`config.mk`:
```
export PLATFORM = ihp-sg13g2
export DESIGN_NAME = muldiv_seq
export DESIGN_NICKNAME = d
export VERILOG_FILES = /design/src/rtl/muldiv_seq.sv
export SDC_FILE = /design/constraint.sdc
export NUM_CORES = 1
export LEC_CHECK = 0
export ABC_AREA = 1
export BUFFER_PORTS_ARGS = -buffer_cell sg13g2_buf_2
export CELL_PAD_IN_SITES_DETAIL_PLACEMENT = 1
export CELL_PAD_IN_SITES_GLOBAL_PLACEMENT = 2
export CORE_MARGIN = 20
export CORE_UTILIZATION = 41
export CTS_CLUSTER_SIZE = 5
export DETAILED_ROUTE_END_ITERATION = 10
export PLACE_DENSITY_LB_ADDON = 0.1
export SLEW_MARGIN = 20
export SYNTH_ARGS = -nofsm -noshare
export SYNTH_HDL_FRONTEND = slang
export SYNTH_SLANG_ARGS = --single-unit
```
`constraint.sdc`:
```
create_clock -name clk -period 9.2 [get_ports clk]
set_clock_uncertainty 0.2 [all_clocks]
set_input_delay 0.46 -clock clk [delete_from_list [all_inputs] [get_ports clk]]
set_output_delay 0.46 -clock clk [all_outputs]
set_load 0.01 [all_outputs]
```
`src/rtl/muldiv_seq.sv`:
```
// Iterative RV32M multiply/divide sequencer: shift-add multiply and restoring divide,
// XLEN steps per op, followed by a sign-fix cycle and a one-cycle registered result.
module muldiv_seq #(
    parameter int XLEN  = 32,
    parameter int CNT_W = 6
) (
    input  logic            clk,
    input  logic            reset_n,
    input  logic            StartE,
    input  logic [2:0]      funct3E,
    input  logic [XLEN-1:0] SrcAE,
    input  logic [XLEN-1:0] SrcBE,
    input  logic            FlushE,
    output logic            MdStallE,
    output logic            MdValidE,
    output logic [XLEN-1:0] MdResultE
);
    typedef enum logic [1:0] {IDLE = 2'd0, CALC = 2'd1, FIX = 2'd2, DONE = 2'd3} state_t;

    localparam logic [XLEN-1:0] ZERO_C = {XLEN{1'b0}};
    localparam logic [XLEN-1:0] ONES_C = {XLEN{1'b1}};
    localparam logic [XLEN-1:0] MIN_C  = {1'b1, {(XLEN-1){1'b0}}};

    state_t            state_r;
    logic [CNT_W-1:0]  cnt_r;
    logic [2:0]        f3_r;
    logic [XLEN-1:0]   hi_r, lo_r, b_r, res_r;
    logic              neg_a_r, neg_b_r, valid_r;

    logic              accept_s, sign_a_s, sign_b_s, neg_a_s, neg_b_s;
    logic              div_zero_s, ovf_s, special_s;
    logic [XLEN-1:0]   mag_a_s, mag_b_s, special_res_s;
    logic [XLEN:0]     sum_s, shifted_s, diff_s;
    logic [XLEN-1:0]   step_hi_s, step_lo_s, quo_fix_s, rem_fix_s, fix_res_s;
    logic [2*XLEN-1:0] prod_fix_s;

    assign accept_s = StartE & ~FlushE & ((state_r == IDLE) | (state_r == DONE));
    assign MdStallE = ~FlushE & ((state_r == CALC) | (state_r == FIX) | accept_s);
    assign MdValidE = valid_r;
    assign MdResultE = res_r;

    // MULH, MULHSU, DIV, REM treat rs1 as signed; MULH, DIV, REM treat rs2 as signed
    assign sign_a_s = (funct3E == 3'b001) | (funct3E == 3'b010) | (funct3E == 3'b100) | (funct3E == 3'b110);
    assign sign_b_s = (funct3E == 3'b001) | (funct3E == 3'b100) | (funct3E == 3'b110);
    assign neg_a_s  = sign_a_s & SrcAE[XLEN-1];
    assign neg_b_s  = sign_b_s & SrcBE[XLEN-1];
    assign mag_a_s  = neg_a_s ? (ZERO_C - SrcAE) : SrcAE;
    assign mag_b_s  = neg_b_s ? (ZERO_C - SrcBE) : SrcBE;

    assign div_zero_s = funct3E[2] & (SrcBE == ZERO_C);
    assign ovf_s      = funct3E[2] & ~funct3E[0] & (SrcAE == MIN_C) & (SrcBE == ONES_C);
    assign special_s  = div_zero_s | ovf_s;

    // Result of ops that bypass the iteration (divide by zero, signed overflow)
    always_comb begin
        special_res_s = ZERO_C;
        if (div_zero_s) begin
            special_res_s = funct3E[1] ? SrcAE : ONES_C;
        end else begin
            special_res_s = funct3E[1] ? ZERO_C : MIN_C;
        end
    end

    // One iteration step: shift-add for multiply, restoring shift-subtract for divide
    always_comb begin
        sum_s     = {1'b0, hi_r} + (lo_r[0] ? {1'b0, b_r} : {(XLEN+1){1'b0}});
        shifted_s = {hi_r, lo_r[XLEN-1]};
        diff_s    = shifted_s - {1'b0, b_r};
        step_hi_s = sum_s[XLEN:1];
        step_lo_s = {sum_s[0], lo_r[XLEN-1:1]};
        if (f3_r[2]) begin
            step_hi_s = diff_s[XLEN] ? {hi_r[XLEN-2:0], lo_r[XLEN-1]} : diff_s[XLEN-1:0];
            step_lo_s = {lo_r[XLEN-2:0], ~diff_s[XLEN]};
        end else begin
            step_hi_s = sum_s[XLEN:1];
            step_lo_s = {sum_s[0], lo_r[XLEN-1:1]};
        end
    end

    assign prod_fix_s = (neg_a_r ^ neg_b_r) ? ({(2*XLEN){1'b0}} - {hi_r, lo_r}) : {hi_r, lo_r};
    assign quo_fix_s  = (neg_a_r ^ neg_b_r) ? (ZERO_C - lo_r) : lo_r;
    assign rem_fix_s  = neg_a_r ? (ZERO_C - hi_r) : hi_r;

    // Final result select after sign correction
    always_comb begin
        fix_res_s = ZERO_C;
        case (f3_r)
            3'b000:                 fix_res_s = prod_fix_s[XLEN-1:0];
            3'b001, 3'b010, 3'b011: fix_res_s = prod_fix_s[2*XLEN-1:XLEN];
            3'b100, 3'b101:         fix_res_s = quo_fix_s;
            3'b110, 3'b111:         fix_res_s = rem_fix_s;
            default:                fix_res_s = ZERO_C;
        endcase
    end

    // Sequencer FSM and datapath registers
    always_ff @(posedge clk or negedge reset_n) begin
        if (!reset_n) begin
            state_r <= IDLE;
            cnt_r   <= {CNT_W{1'b0}};
            f3_r    <= 3'b000;
            hi_r    <= ZERO_C;
            lo_r    <= ZERO_C;
            b_r     <= ZERO_C;
            res_r   <= ZERO_C;
            neg_a_r <= 1'b0;
            neg_b_r <= 1'b0;
            valid_r <= 1'b0;
        end else if (FlushE) begin
            state_r <= IDLE;
            valid_r <= 1'b0;
        end else begin
            case (state_r)
                IDLE, DONE: begin
                    valid_r <= 1'b0;
                    if (StartE) begin
                        f3_r    <= funct3E;
                        neg_a_r <= neg_a_s;
                        neg_b_r <= neg_b_s;
                        b_r     <= mag_b_s;
                        hi_r    <= ZERO_C;
                        lo_r    <= mag_a_s;
                        cnt_r   <= CNT_W'(XLEN);
                        if (special_s) begin
                            res_r   <= special_res_s;
                            valid_r <= 1'b1;
                            state_r <= DONE;
                        end else begin
                            state_r <= CALC;
                        end
                    end else begin
                        state_r <= IDLE;
                    end
                end
                CALC: begin
                    hi_r  <= step_hi_s;
                    lo_r  <= step_lo_s;
                    cnt_r <= cnt_r - CNT_W'(1);
                    if (cnt_r == CNT_W'(1)) begin
                        state_r <= FIX;
                    end else begin
                        state_r <= CALC;
                    end
                end
                FIX: begin
                    res_r   <= fix_res_s;
                    valid_r <= 1'b1;
                    state_r <= DONE;
                end
                default: begin
                    state_r <= IDLE;
                    valid_r <= 1'b0;
                end
            endcase
        end
    end
endmodule
```
==> impl_metrics.json, run 1 <==
{
  "status": "finished with violations",
  "violations": "max-fanout violations",
  "combPwrFrac": 0.417,
  "end_kind": "register",
  "hpwlAfterDp_mm": 57.1,
  "worstRegToRegCells": 35,
  "reg2reg_slack_ps": 4600,
  "core_area_um2": 61100,
  "yosysTopAreaCellShare": 0.273,
  "power_frac_clock": 0.231,
  "syn-num-nets": 2323,
  "avgSynthCellArea_um2": 11.3,
  "synth_cells": 2252,
  "taps": 0,
  "power.density_nw_per_um2": 122,
  "ys_seq_area_frac": 0.273,
  "metal4_wirelength_mm": 1.65,
  "slew_headroom": 0.639,
  "intPower_mw": 2.02,
  "ios": 105,
  "start_kind": "input port",
  "root_buffer": "buf_8",
  "num-fill-cells": 4784,
  "min_to": "f3_r[1]",
  "finalPower_mw": 3.33,
  "grt_pass1_wl_mm": 107,
  "syn_to_final_growth_pct": 7.42,
  "min_path_cells": 3,
  "hp-class": "input port to register",
  "vdd_drop_max_mv": 3.41,
  "crit_type": "input port to register",
  "worstPathRequired_ps": 9240,
  "switching_share": 0.392,
  "setup_viol": 0,
  "synth_cell_types": 34,
  "drv_slew": 0,
  "gp_congestion": 0.503,
  "drc": 0,
  "timing.critical_path.mode_cell": "nand2b_1",
  "drv_fanout": 1,
  "hold_viol_final": 0,
  "hold_buffers": 0,
  "p_leak_nw": 1960,
  "hp-start": "funct3E[1]",
  "h-tree-depth": 5,
  "critPathSlowestCell": "nand4_1",
  "diodes": 0,
  "firstDrtPassIters": 4,
  "die_w_um": 289,
  "postCtsSetupRepairBufs": 0,
  "p_switching_mw": 1.30,
  "grt-ovfl-total": 0,
  "drive_above_1_share": 0.0893,
  "fin_crit_sh": 0.536,
  "die_h_um": 289,
  "cts_tree": "done",
  "routed_wl_mm": 69.2,
  "wl_metal3_mm": 29.2,
  "viasPerCell": 6.32,
  "grt_pass1_vias": 15540,
  "arrival_ps": 4970,
  "cp_max_fo": 8,
  "wl_per_cell_um": 28.7,
  "rsz0062_at_grt": "false",
  "r2r_end": "MdResultE[24]",
  "setup_tns_ps": 0,
  "initial_core_util": 0.416,
  "drt-initial-drc-count": 793,
  "clock-sinks": 142,
  "cts_made_buffers": 49,
  "synth.area.top_cells": "dfrbpq_1, nand2_1, o21ai_1",
  "final_nets": 2467,
  "clock_path_buffers": 3,
  "critPathMaxStageDelay_ps": 360,
  "vias": 15228,
  "wl_metal2_mm": 38.3,
  "period_minus_slack_ps": 4930,
  "synth-seq-cells": 142,
  "synth_largest_area_cell": "dfrbpq_1",
  "clk_pin_slew_worst_paths_ps": 30,
  "max_clock_freq_mhz": 203,
  "antenna_found_initial": 0,
  "port_buffers": 104,
  "track_usage": 0.107,
  "ant_nets": 0,
  "num_rows": 65,
  "seqPwrFrac": 0.352,
  "clock_latency_ps": 380,
  "r2r_start": "lo_r[1]",
  "grt_max_degree": 17,
  "drv_cap": 0,
  "yosysWarnings": 1,
  "die_area_um2": 83600,
  "tightest_slew_ps": 906,
  "synth_area_um2": 25400,
  "cts_resized": 0
}
==> power by group through the flow <==
stage	clock, mW	sequential, mW	combinational [mW]
global route	0.807	1.19	1.56
global placement	0	1.18	1.34
detailed placement	0	1.18	1.37
finish	0.767	1.17	1.39
floorplan	0	1.08	1.08
CTS	0.776	1.17	1.38
==> sequential cells by signal, indices dropped and copies added (netlist names) <==
register,count
neg_b_r,1
b_r,32
f3_r,3
MdValidE,1
cnt_r,6
neg_a_r,1
hi_r,32
MdResultE,32
lo_r,32
state_r,2
==> stage by stage <==
step	hold slack (ps)	cell area, um2	std cells	setup slack, ps	utilization
after floorplan	71.7	25400	2252	5610	-
after global placement	85.0	25800	2345	4170	0.422
after detailed placement	86.6	25800	2345	4000	0.422
after CTS	17.5	27300	2408	4400	0.447
after global routing	16.0	27300	2408	3780	0.447
final	72.6	27300	2408	4270	0.447
==> how the worst max path moves through the flow <==
stage | slack [ps] | to | start
detailed placement | 4000 | MdResultE[12] | SrcBE[3]
global placement | 4170 | MdResultE[6] | SrcBE[3]
floorplan | 5610 | MdResultE[16] | SrcAE[0]
global route | 3780 | MdResultE[5] | SrcBE[3]
finish | 4270 | MdResultE[5] | SrcBE[3]
CTS | 4400 | MdResultE[5] | SrcBE[3]
==> cell usage after synthesis, drive strengths merged <==
cell      n
inv     263
nand3b   55
a21o      9
and3      5
xnor2    65
nand4    42
buf     184
nand2b   43
a22oi    43
nand2   321
xor2     19
nand3   210
o21ai   241
nor3     59
or2       2
and2      4
dfrbpq  142
nor4     11
a21oi   235
a221oi    5
nor2    272
nor2b    22
==> cell type report <==
| class | count | area [um2] | area share |
|---|---|---|---|
| Timing Repair Buffer | 277 | 2200 | 0.0805 |
| Clock buffer | 49 | 1500 | 0.0550 |
| Clock inverter | 14 | 76.2 | 0.00279 |
| Multi-Input combinational cell | 1663 | 15100 | 0.554 |
| Inverter | 263 | 1460 | 0.0532 |
| Sequential cell | 142 | 6960 | 0.255 |
==> cell usage in the layout (no fill, tap or decap), types with 55 or more instances in the layout <==
cell        n
a21oi_1   233
buf_1     173
buf_2     104
dfrbpq_1  142
inv_1     268
nand2_1   304
nand3_1   210
nand3b_1   55
nor2_1    246
o21ai_1   241
xnor2_1    65
==> layer usage <==
layer	track usage	share of wire	up-vias
Metal1	-	-	7856
Metal2	0.275	0.55	7130
Metal3	0.164	0.42	242
Metal4	0.00194	0.024	0
Metal5	0	0	-
==> cells by family after synthesis <==
| logic type | Yosys count | synth area share |
|---|---|---|
| AND/OR/NAND/NOR | 1046 | 0.351 |
| AO/OA/AOI/OAI | 533 | 0.196 |
| buffers and inverters | 447 | 0.132 |
| flip-flops | 142 | 0.273 |
| XOR/XNOR | 84 | 0.0479 |
==> worst max-delay path: cells and delay by family <==
kind	cells	cell delay [ps]
AO/OA/AOI/OAI	3	320
buffers and inverters	6	920
AND/OR/NAND/NOR	26	3250
(Power assumes the default switching activity.)
==> inputs of run 2 (changes only) <==
--- a/config.mk
+++ b/config.mk
@@ -5,12 +5,12 @@
 export SDC_FILE = /design/constraint.sdc
 export NUM_CORES = 1
 export LEC_CHECK = 0
-export ABC_AREA = 1
+export ABC_AREA = 0
 export BUFFER_PORTS_ARGS = -buffer_cell sg13g2_buf_2
 export CELL_PAD_IN_SITES_DETAIL_PLACEMENT = 1
 export CELL_PAD_IN_SITES_GLOBAL_PLACEMENT = 2
 export CORE_MARGIN = 20
-export CORE_UTILIZATION = 41
+export CORE_UTILIZATION = 35
 export CTS_CLUSTER_SIZE = 5
 export DETAILED_ROUTE_END_ITERATION = 10
 export PLACE_DENSITY_LB_ADDON = 0.1
==> constraint.sdc (replaced) <==
create_clock -name clk -period 4.5 [get_ports clk]
set_clock_uncertainty 0.2 [all_clocks]
set_input_delay 0.225 -clock clk [delete_from_list [all_inputs] [get_ports clk]]
set_output_delay 0.225 -clock clk [all_outputs]
set_load 0.01 [all_outputs]
==> impl_metrics.json, run 2 <==
{
  "arrival_ps": 3670,
  "synth_area_um2": 27800,
  "critPathSlowestCell": "dlygate4sd3_1",
  "combPwrFrac": 0.408,
  "hold_buffers": 54,
  "multiInputGateArea_um2": 17700,
  "mostFrequentLayoutCell": "o21ai_1",
  "drv_slew": 0,
  "hp-start": "SrcBE[0]",
  "avgSynthCellArea_um2": 12.0,
  "reg2reg_slack_ps": 930,
  "end_kind": "register",
  "synth_cells": 2309,
  "ant_nets": 0,
  "final_nets": 2510,
  "final_cell_mix": "o21ai_1, nand2_1, buf_1",
  "power_frac_clock": 0.283,
  "fin_crit_sh": 0.822,
  "finalPower_mw": 7.71,
  "diodes": 0,
  "num-fill-cells": 5792,
  "wl_per_cell_um": 32.4,
  "taps": 0,
  "yosysMostFrequentCell": "o21ai_1",
  "hold_viol_final": 0,
  "die_w_um": 322,
  "drt-initial-drc-count": 767,
  "die_area_um2": 104000,
  "min_path_cells": 3,
  "critPathMaxStageDelay_ps": 370,
  "grt_pass1_wl_mm": 121,
  "p_leak_nw": 2850,
  "regArea_um2": 6960,
  "vdd_drop_max_mv": 5.94,
  "firstDrtPassIters": 5,
  "worstRegToRegCells": 16,
  "yosysTopAreaCellShare": 0.250,
  "intPower_mw": 4.90,
  "antenna_found_initial": 0,
  "synth-seq-cells": 142,
  "crit_chain": "dlygate4sd3_1 -> buf_2 -> nor4_2 -> nand4_1 -> nor4_2 -> and4_1 -> nand3b_1 -> or3_1 -> nor4_2 -> nand3b_1 -> nor4_2 -> nor2b_2 -> a21oi_2 -> o21ai_1 -> nand2_2 -> buf_1 -> buf_1 -> nand2_1 -> o21ai_1",
  "power.density_nw_per_um2": 248,
  "setup_tns_ps": 0,
  "num_rows": 73,
  "clock-sinks": 142,
  "path_buf_inv": 4,
  "syn_to_final_growth_pct": 11.8,
  "cp_max_fo": 8,
  "synth_largest_area_cell": "dfrbpq_1",
  "synth_cell_types": 36,
  "hp-class": "input port to register",
  "cts_made_buffers": 49,
  "worstPathRequired_ps": 4470,
  "synth.area.top_cells": "dfrbpq_1, o21ai_1, xnor2_1",
  "synthFlopType": "dfrbpq_1",
  "syn-num-nets": 2380,
  "yosysWarnings": 1,
  "switching_share": 0.364,
  "vias": 15769,
  "max_clock_freq_mhz": 270,
  "seqPwrFrac": 0.310,
  "setup_viol": 0,
  "track_usage": 0.101,
  "clock_path_buffers": 3,
  "grt_max_degree": 17,
  "postCtsSetupRepairBufs": 0,
  "drv_cap": 0,
  "initial_core_util": 0.358,
  "r2r_end": "hi_r[9]",
  "synth.top_cells.by_count": "o21ai_1, nand2_1, buf_1",
  "ys_seq_area_frac": 0.250,
  "root_buffer": "buf_16",
  "critPathTopFamily": "simple AND/OR/NAND/NOR gates",
  "crit_type": "input port to register",
  "status": "finished with violations",
  "slew_headroom": 0.802,
  "timing.critical_path.mode_cell": "nor4_2",
  "clk_pin_slew_worst_paths_ps": 20,
  "port_buffers": 104,
  "drv_fanout": 1,
  "cts_resized": 0,
  "violations": "max-fanout violations",
  "viasPerCell": 6.43,
  "tightest_slew_ps": 497,
  "min_to": "b_r[0]",
  "p_switching_mw": 2.80,
  "core_area_um2": 77600,
  "cts_tree": "done",
  "die_h_um": 322,
  "ios": 105,
  "clock_latency_ps": 320,
  "routed_wl_mm": 79.4,
  "gp_congestion": 0.480,
  "drc": 0,
  "grt_pass1_vias": 16634,
  "grt-ovfl-total": 0,
  "hpwlAfterDp_mm": 65.2,
  "drive_above_1_share": 0.0685,
  "period_minus_slack_ps": 3700,
  "r2r_start": "hi_r[0]",
  "rsz0062_at_grt": "false",
  "start_kind": "input port",
  "h-tree-depth": 5
}
[run 2: changes by cell type in the layout (fill, tap and decap cells not counted), sizes merged, moves of 52 or more]
| cell | change |
|---|---|
| nand3 | -168 |
| dlygate4sd3 | +54 |
| xor2 | +52 |
| o21ai | +116 |
| xnor2 | +142 |
| inv | -166 |
| nor2 | -106 |
| buf | +65 |
| a21oi | -74 |
[run 2: cells by family (layout without fill, tap and decap cells)]
logic type      after synthesis  in the layout  synth area share
flops                       142            142             0.250
xor+xnor                    278            278             0.145
simple gates                796            796             0.245
buf+inv                     414            556             0.112
mux                          24             24            0.0157
compound gates              655            655             0.232
[run 2: per-stage QoR]
stage                util  instance area, um2  setup WS (ps)  std cells  hold WS, ps
finish              0.400               31100            799       2451         27.7
global route        0.400               31100            494       2451         23.9
CTS                 0.400               31100            831       2451         9.07
detailed placement  0.359               27900            860       2334         76.4
global placement    0.359               27900            928       2334         72.9
floorplan               -               27800           1670       2309         72.9
[run 2: worst register-to-register path, stage by stage, from the launching register on]
cell	delay, ps
dfrbpq_1	300
buf_1	220
a21oi_1	150
o21ai_1	160
o21ai_1	160
nand3b_1	130
nand4_1	350
a221oi_1	260
nor4_1	160
a221oi_1	220
or3_1	250
and2_1	190
buf_1	240
nor2_1	110
xnor2_1	110
a22oi_1	150
o21ai_1	80
[run 2: area by class of cell]
class	instances	share of cell area
Clock buffer	49	0.0715
Clock inverter	14	0.00245
Inverter	97	0.0170
Multi-Input combinational cell	1753	0.571
Sequential cell	142	0.224
Timing Repair Buffer	396	0.114
[run 2: how the worst max path moves through the flow]
stage	start	to	slack, ps	depth (start not counted)
after floorplan	SrcAE[1]	MdResultE[31]	1670	19
after global placement	SrcAE[0]	MdResultE[30]	930	18
after detailed placement	SrcAE[0]	MdResultE[30]	860	18
after CTS	SrcAE[0]	MdResultE[25]	830	19
after global routing	SrcAE[0]	MdResultE[25]	490	19
final	SrcBE[1]	MdResultE[28]	800	19
[run 2: per-layer routing]
layer / GRT usage / wire (um) / part of all wire
Metal2: 0.244 / 41500 / 0.52
Metal3: 0.165 / 36500 / 0.46
Metal4: 0.000743 / 1360 / 0.017
Metal5: 0 / 0 / 0
[run 2: power groups by stage]
stage,sequential [mW],combinational [mW],clock (mW)
6_report,2.39,3.15,2.18
2_1_floorplan,2.15,2.53,0
3_5_place_dp,2.40,3.10,0
4_1_cts,2.39,3.15,2.19
5_1_grt,2.43,3.52,2.26
3_3_place_gp,2.40,3.06,0
==> inputs of run 3 (changes only) <==
--- a/config.mk
+++ b/config.mk
@@ -10,7 +10,7 @@
 export CELL_PAD_IN_SITES_DETAIL_PLACEMENT = 1
 export CELL_PAD_IN_SITES_GLOBAL_PLACEMENT = 2
 export CORE_MARGIN = 20
-export CORE_UTILIZATION = 35
+export CORE_UTILIZATION = 39
 export CTS_CLUSTER_SIZE = 5
 export DETAILED_ROUTE_END_ITERATION = 10
 export PLACE_DENSITY_LB_ADDON = 0.1
==> constraint.sdc (replaced) <==
create_clock -name clk -period 3.52 [get_ports clk]
set_clock_uncertainty 0.2 [all_clocks]
set_input_delay 0.176 -clock clk [delete_from_list [all_inputs] [get_ports clk]]
set_output_delay 0.176 -clock clk [all_outputs]
set_load 0.01 [all_outputs]
==> impl_metrics.json, run 3 (synthesis results as in run 2) <==
{
  "violations": "max-fanout violations",
  "drc": 0,
  "track_usage": 0.111,
  "power_frac_clock": 0.219,
  "ios": 105,
  "grt-ovfl-total": 0,
  "clock_path_buffers": 3,
  "hold_ws_ps": 82.3,
  "drv_slew": 0,
  "power.density_nw_per_um2": 295,
  "ant_nets": 0,
  "status": "finished with violations",
  "crit_type": "input port to register",
  "syn_to_final_growth_pct": 12.2,
  "slew_headroom": 0.659,
  "end_kind": "register",
  "clock_latency_ps": 390,
  "final_cell_mix": "o21ai_1, nand2_1, buf_1",
  "setup_tns_ps": 0,
  "grt_max_degree": 17,
  "clock-sinks": 142,
  "drive_above_1_share": 0.0730,
  "grt_pass1_wl_mm": 122,
  "hpwlAfterDp_mm": 65.0,
  "combPwrFrac": 0.450,
  "taps": 0,
  "start_kind": "input port",
  "switching_share": 0.384,
  "finalPower_mw": 9.20,
  "p_switching_mw": 3.53,
  "num_rows": 69,
  "mostFrequentLayoutCell": "o21ai_1",
  "hp-start": "MdResultE[8]",
  "gp_congestion": 0.478,
  "seqPwrFrac": 0.331,
  "die_w_um": 307,
  "arrival_ps": 3380,
  "grt_pass1_vias": 16762,
  "final_nets": 2579,
  "drt-initial-drc-count": 780,
  "antenna_found_initial": 0,
  "cts_made_buffers": 49,
  "setup_viol": 0,
  "worstRegToRegCells": 19,
  "vias": 16363,
  "p_leak_nw": 2320,
  "root_buffer": "buf_8",
  "reg2reg_slack_ps": 200,
  "period_minus_slack_ps": 3330,
  "wl_per_cell_um": 31.9,
  "worstPathRequired_ps": 3570,
  "num-fill-cells": 5149,
  "r2r_start": "lo_r[0]",
  "hp-class": "register to register",
  "die_h_um": 307,
  "min_to": "MdResultE[8]",
  "core_area_um2": 69500,
  "vdd_drop_max_mv": 7.71,
  "firstDrtPassIters": 5,
  "r2r_end": "hi_r[29]",
  "fin_crit_sh": 0.945,
  "tightest_slew_ps": 854,
  "cp_max_fo": 6,
  "max_clock_freq_mhz": 301,
  "intPower_mw": 5.67,
  "routed_wl_mm": 80.5,
  "drv_fanout": 1,
  "h-tree-depth": 5,
  "port_buffers": 104,
  "die_area_um2": 94200,
  "min_path_cells": 2,
  "drv_cap": 0,
  "cts_tree": "done",
  "viasPerCell": 6.49,
  "initial_core_util": 0.400,
  "clk_pin_slew_worst_paths_ps": 20,
  "hold_viol_final": 0
}
[run 3: cell types whose count changed in the layout (fill, tap and decap cells not counted), moves of 13 or more]
cell           delta
buf_8            +34
buf_16           -33
dlygate4sd3_1    +32
buf_1            +22
buf_2            +13
[run 3: repair_timing]
item / 4_1_cts / 5_1_grt
hold buffers: 85 / 1
gates resized for setup: 0 / 2
setup endpoints to repair: 0 / 39
setup buffers: 0 / 11
endpoints found under the hold margin: 105 / 1
[run 3: worst max-delay path by stage]
stage | to | start
CTS | hi_r[30] | lo_r[0]
detailed placement | MdResultE[13] | SrcBE[1]
global placement | hi_r[30] | lo_r[0]
global route | MdResultE[26] | SrcBE[1]
finish | MdResultE[13] | SrcBE[1]
floorplan | MdResultE[24] | lo_r[3]
[run 3: stage by stage]
stage	utilization	area, um2	instances	setup WS [ps]
6_report	0.449	31200	2521	193
5_1_grt	0.449	31200	2520	-59.5
3_5_place_dp	0.404	28100	2360	38.7
4_1_cts	0.447	31100	2508	47.0
3_3_place_gp	0.404	28100	2360	193
2_1_floorplan	-	27800	2309	737
[run 3: per-layer routing]
layer	wire [um]	vias to the layer above	part of all wire	track usage
Metal1	-	8243	-	-
Metal2	42900	7799	0.53	0.277
Metal3	35200	319	0.44	0.174
Metal4	2340	2	0.029	0.00345
Metal5	11	-	0.00014	0
[run 3: cell type report]
cell class | count | area [um2] | share of cell area
clock buffers | 49 | 1500 | 0.0482
inverters | 97 | 528 | 0.0169
clock inverters | 14 | 76.2 | 0.00244
multi-input cells | 1753 | 17700 | 0.568
repair buffers | 465 | 4390 | 0.141
flip-flops and latches | 142 | 6960 | 0.223
diodes | 1 | 5.44 | 0.000174
[run 3: critical path: stages]
cell and delay [ps]:
dlygate4sd3_1 370, buf_2 110, nor4_2 200, nand4_1 130
buf_2 120, nor4_2 140, and4_1 230, nand3b_1 150
or3_1 230, nor4_2 170, nand3b_1 190, nor4_2 140
nor2b_2 160, buf_8 90, a21oi_2 110, nand2b_1 210
buf_2 180, buf_1 150, o21ai_1 120
[run 3: power groups by stage]
stage               clock (mW)  combinational, mW  sequential [mW]
finish                    2.02               4.14             3.04
global route              2.13               4.57             3.09
CTS                       2.05               4.12             3.05
detailed placement           0               4.03             3.06
global placement             0               3.95             3.06
floorplan                    0               3.23             2.75
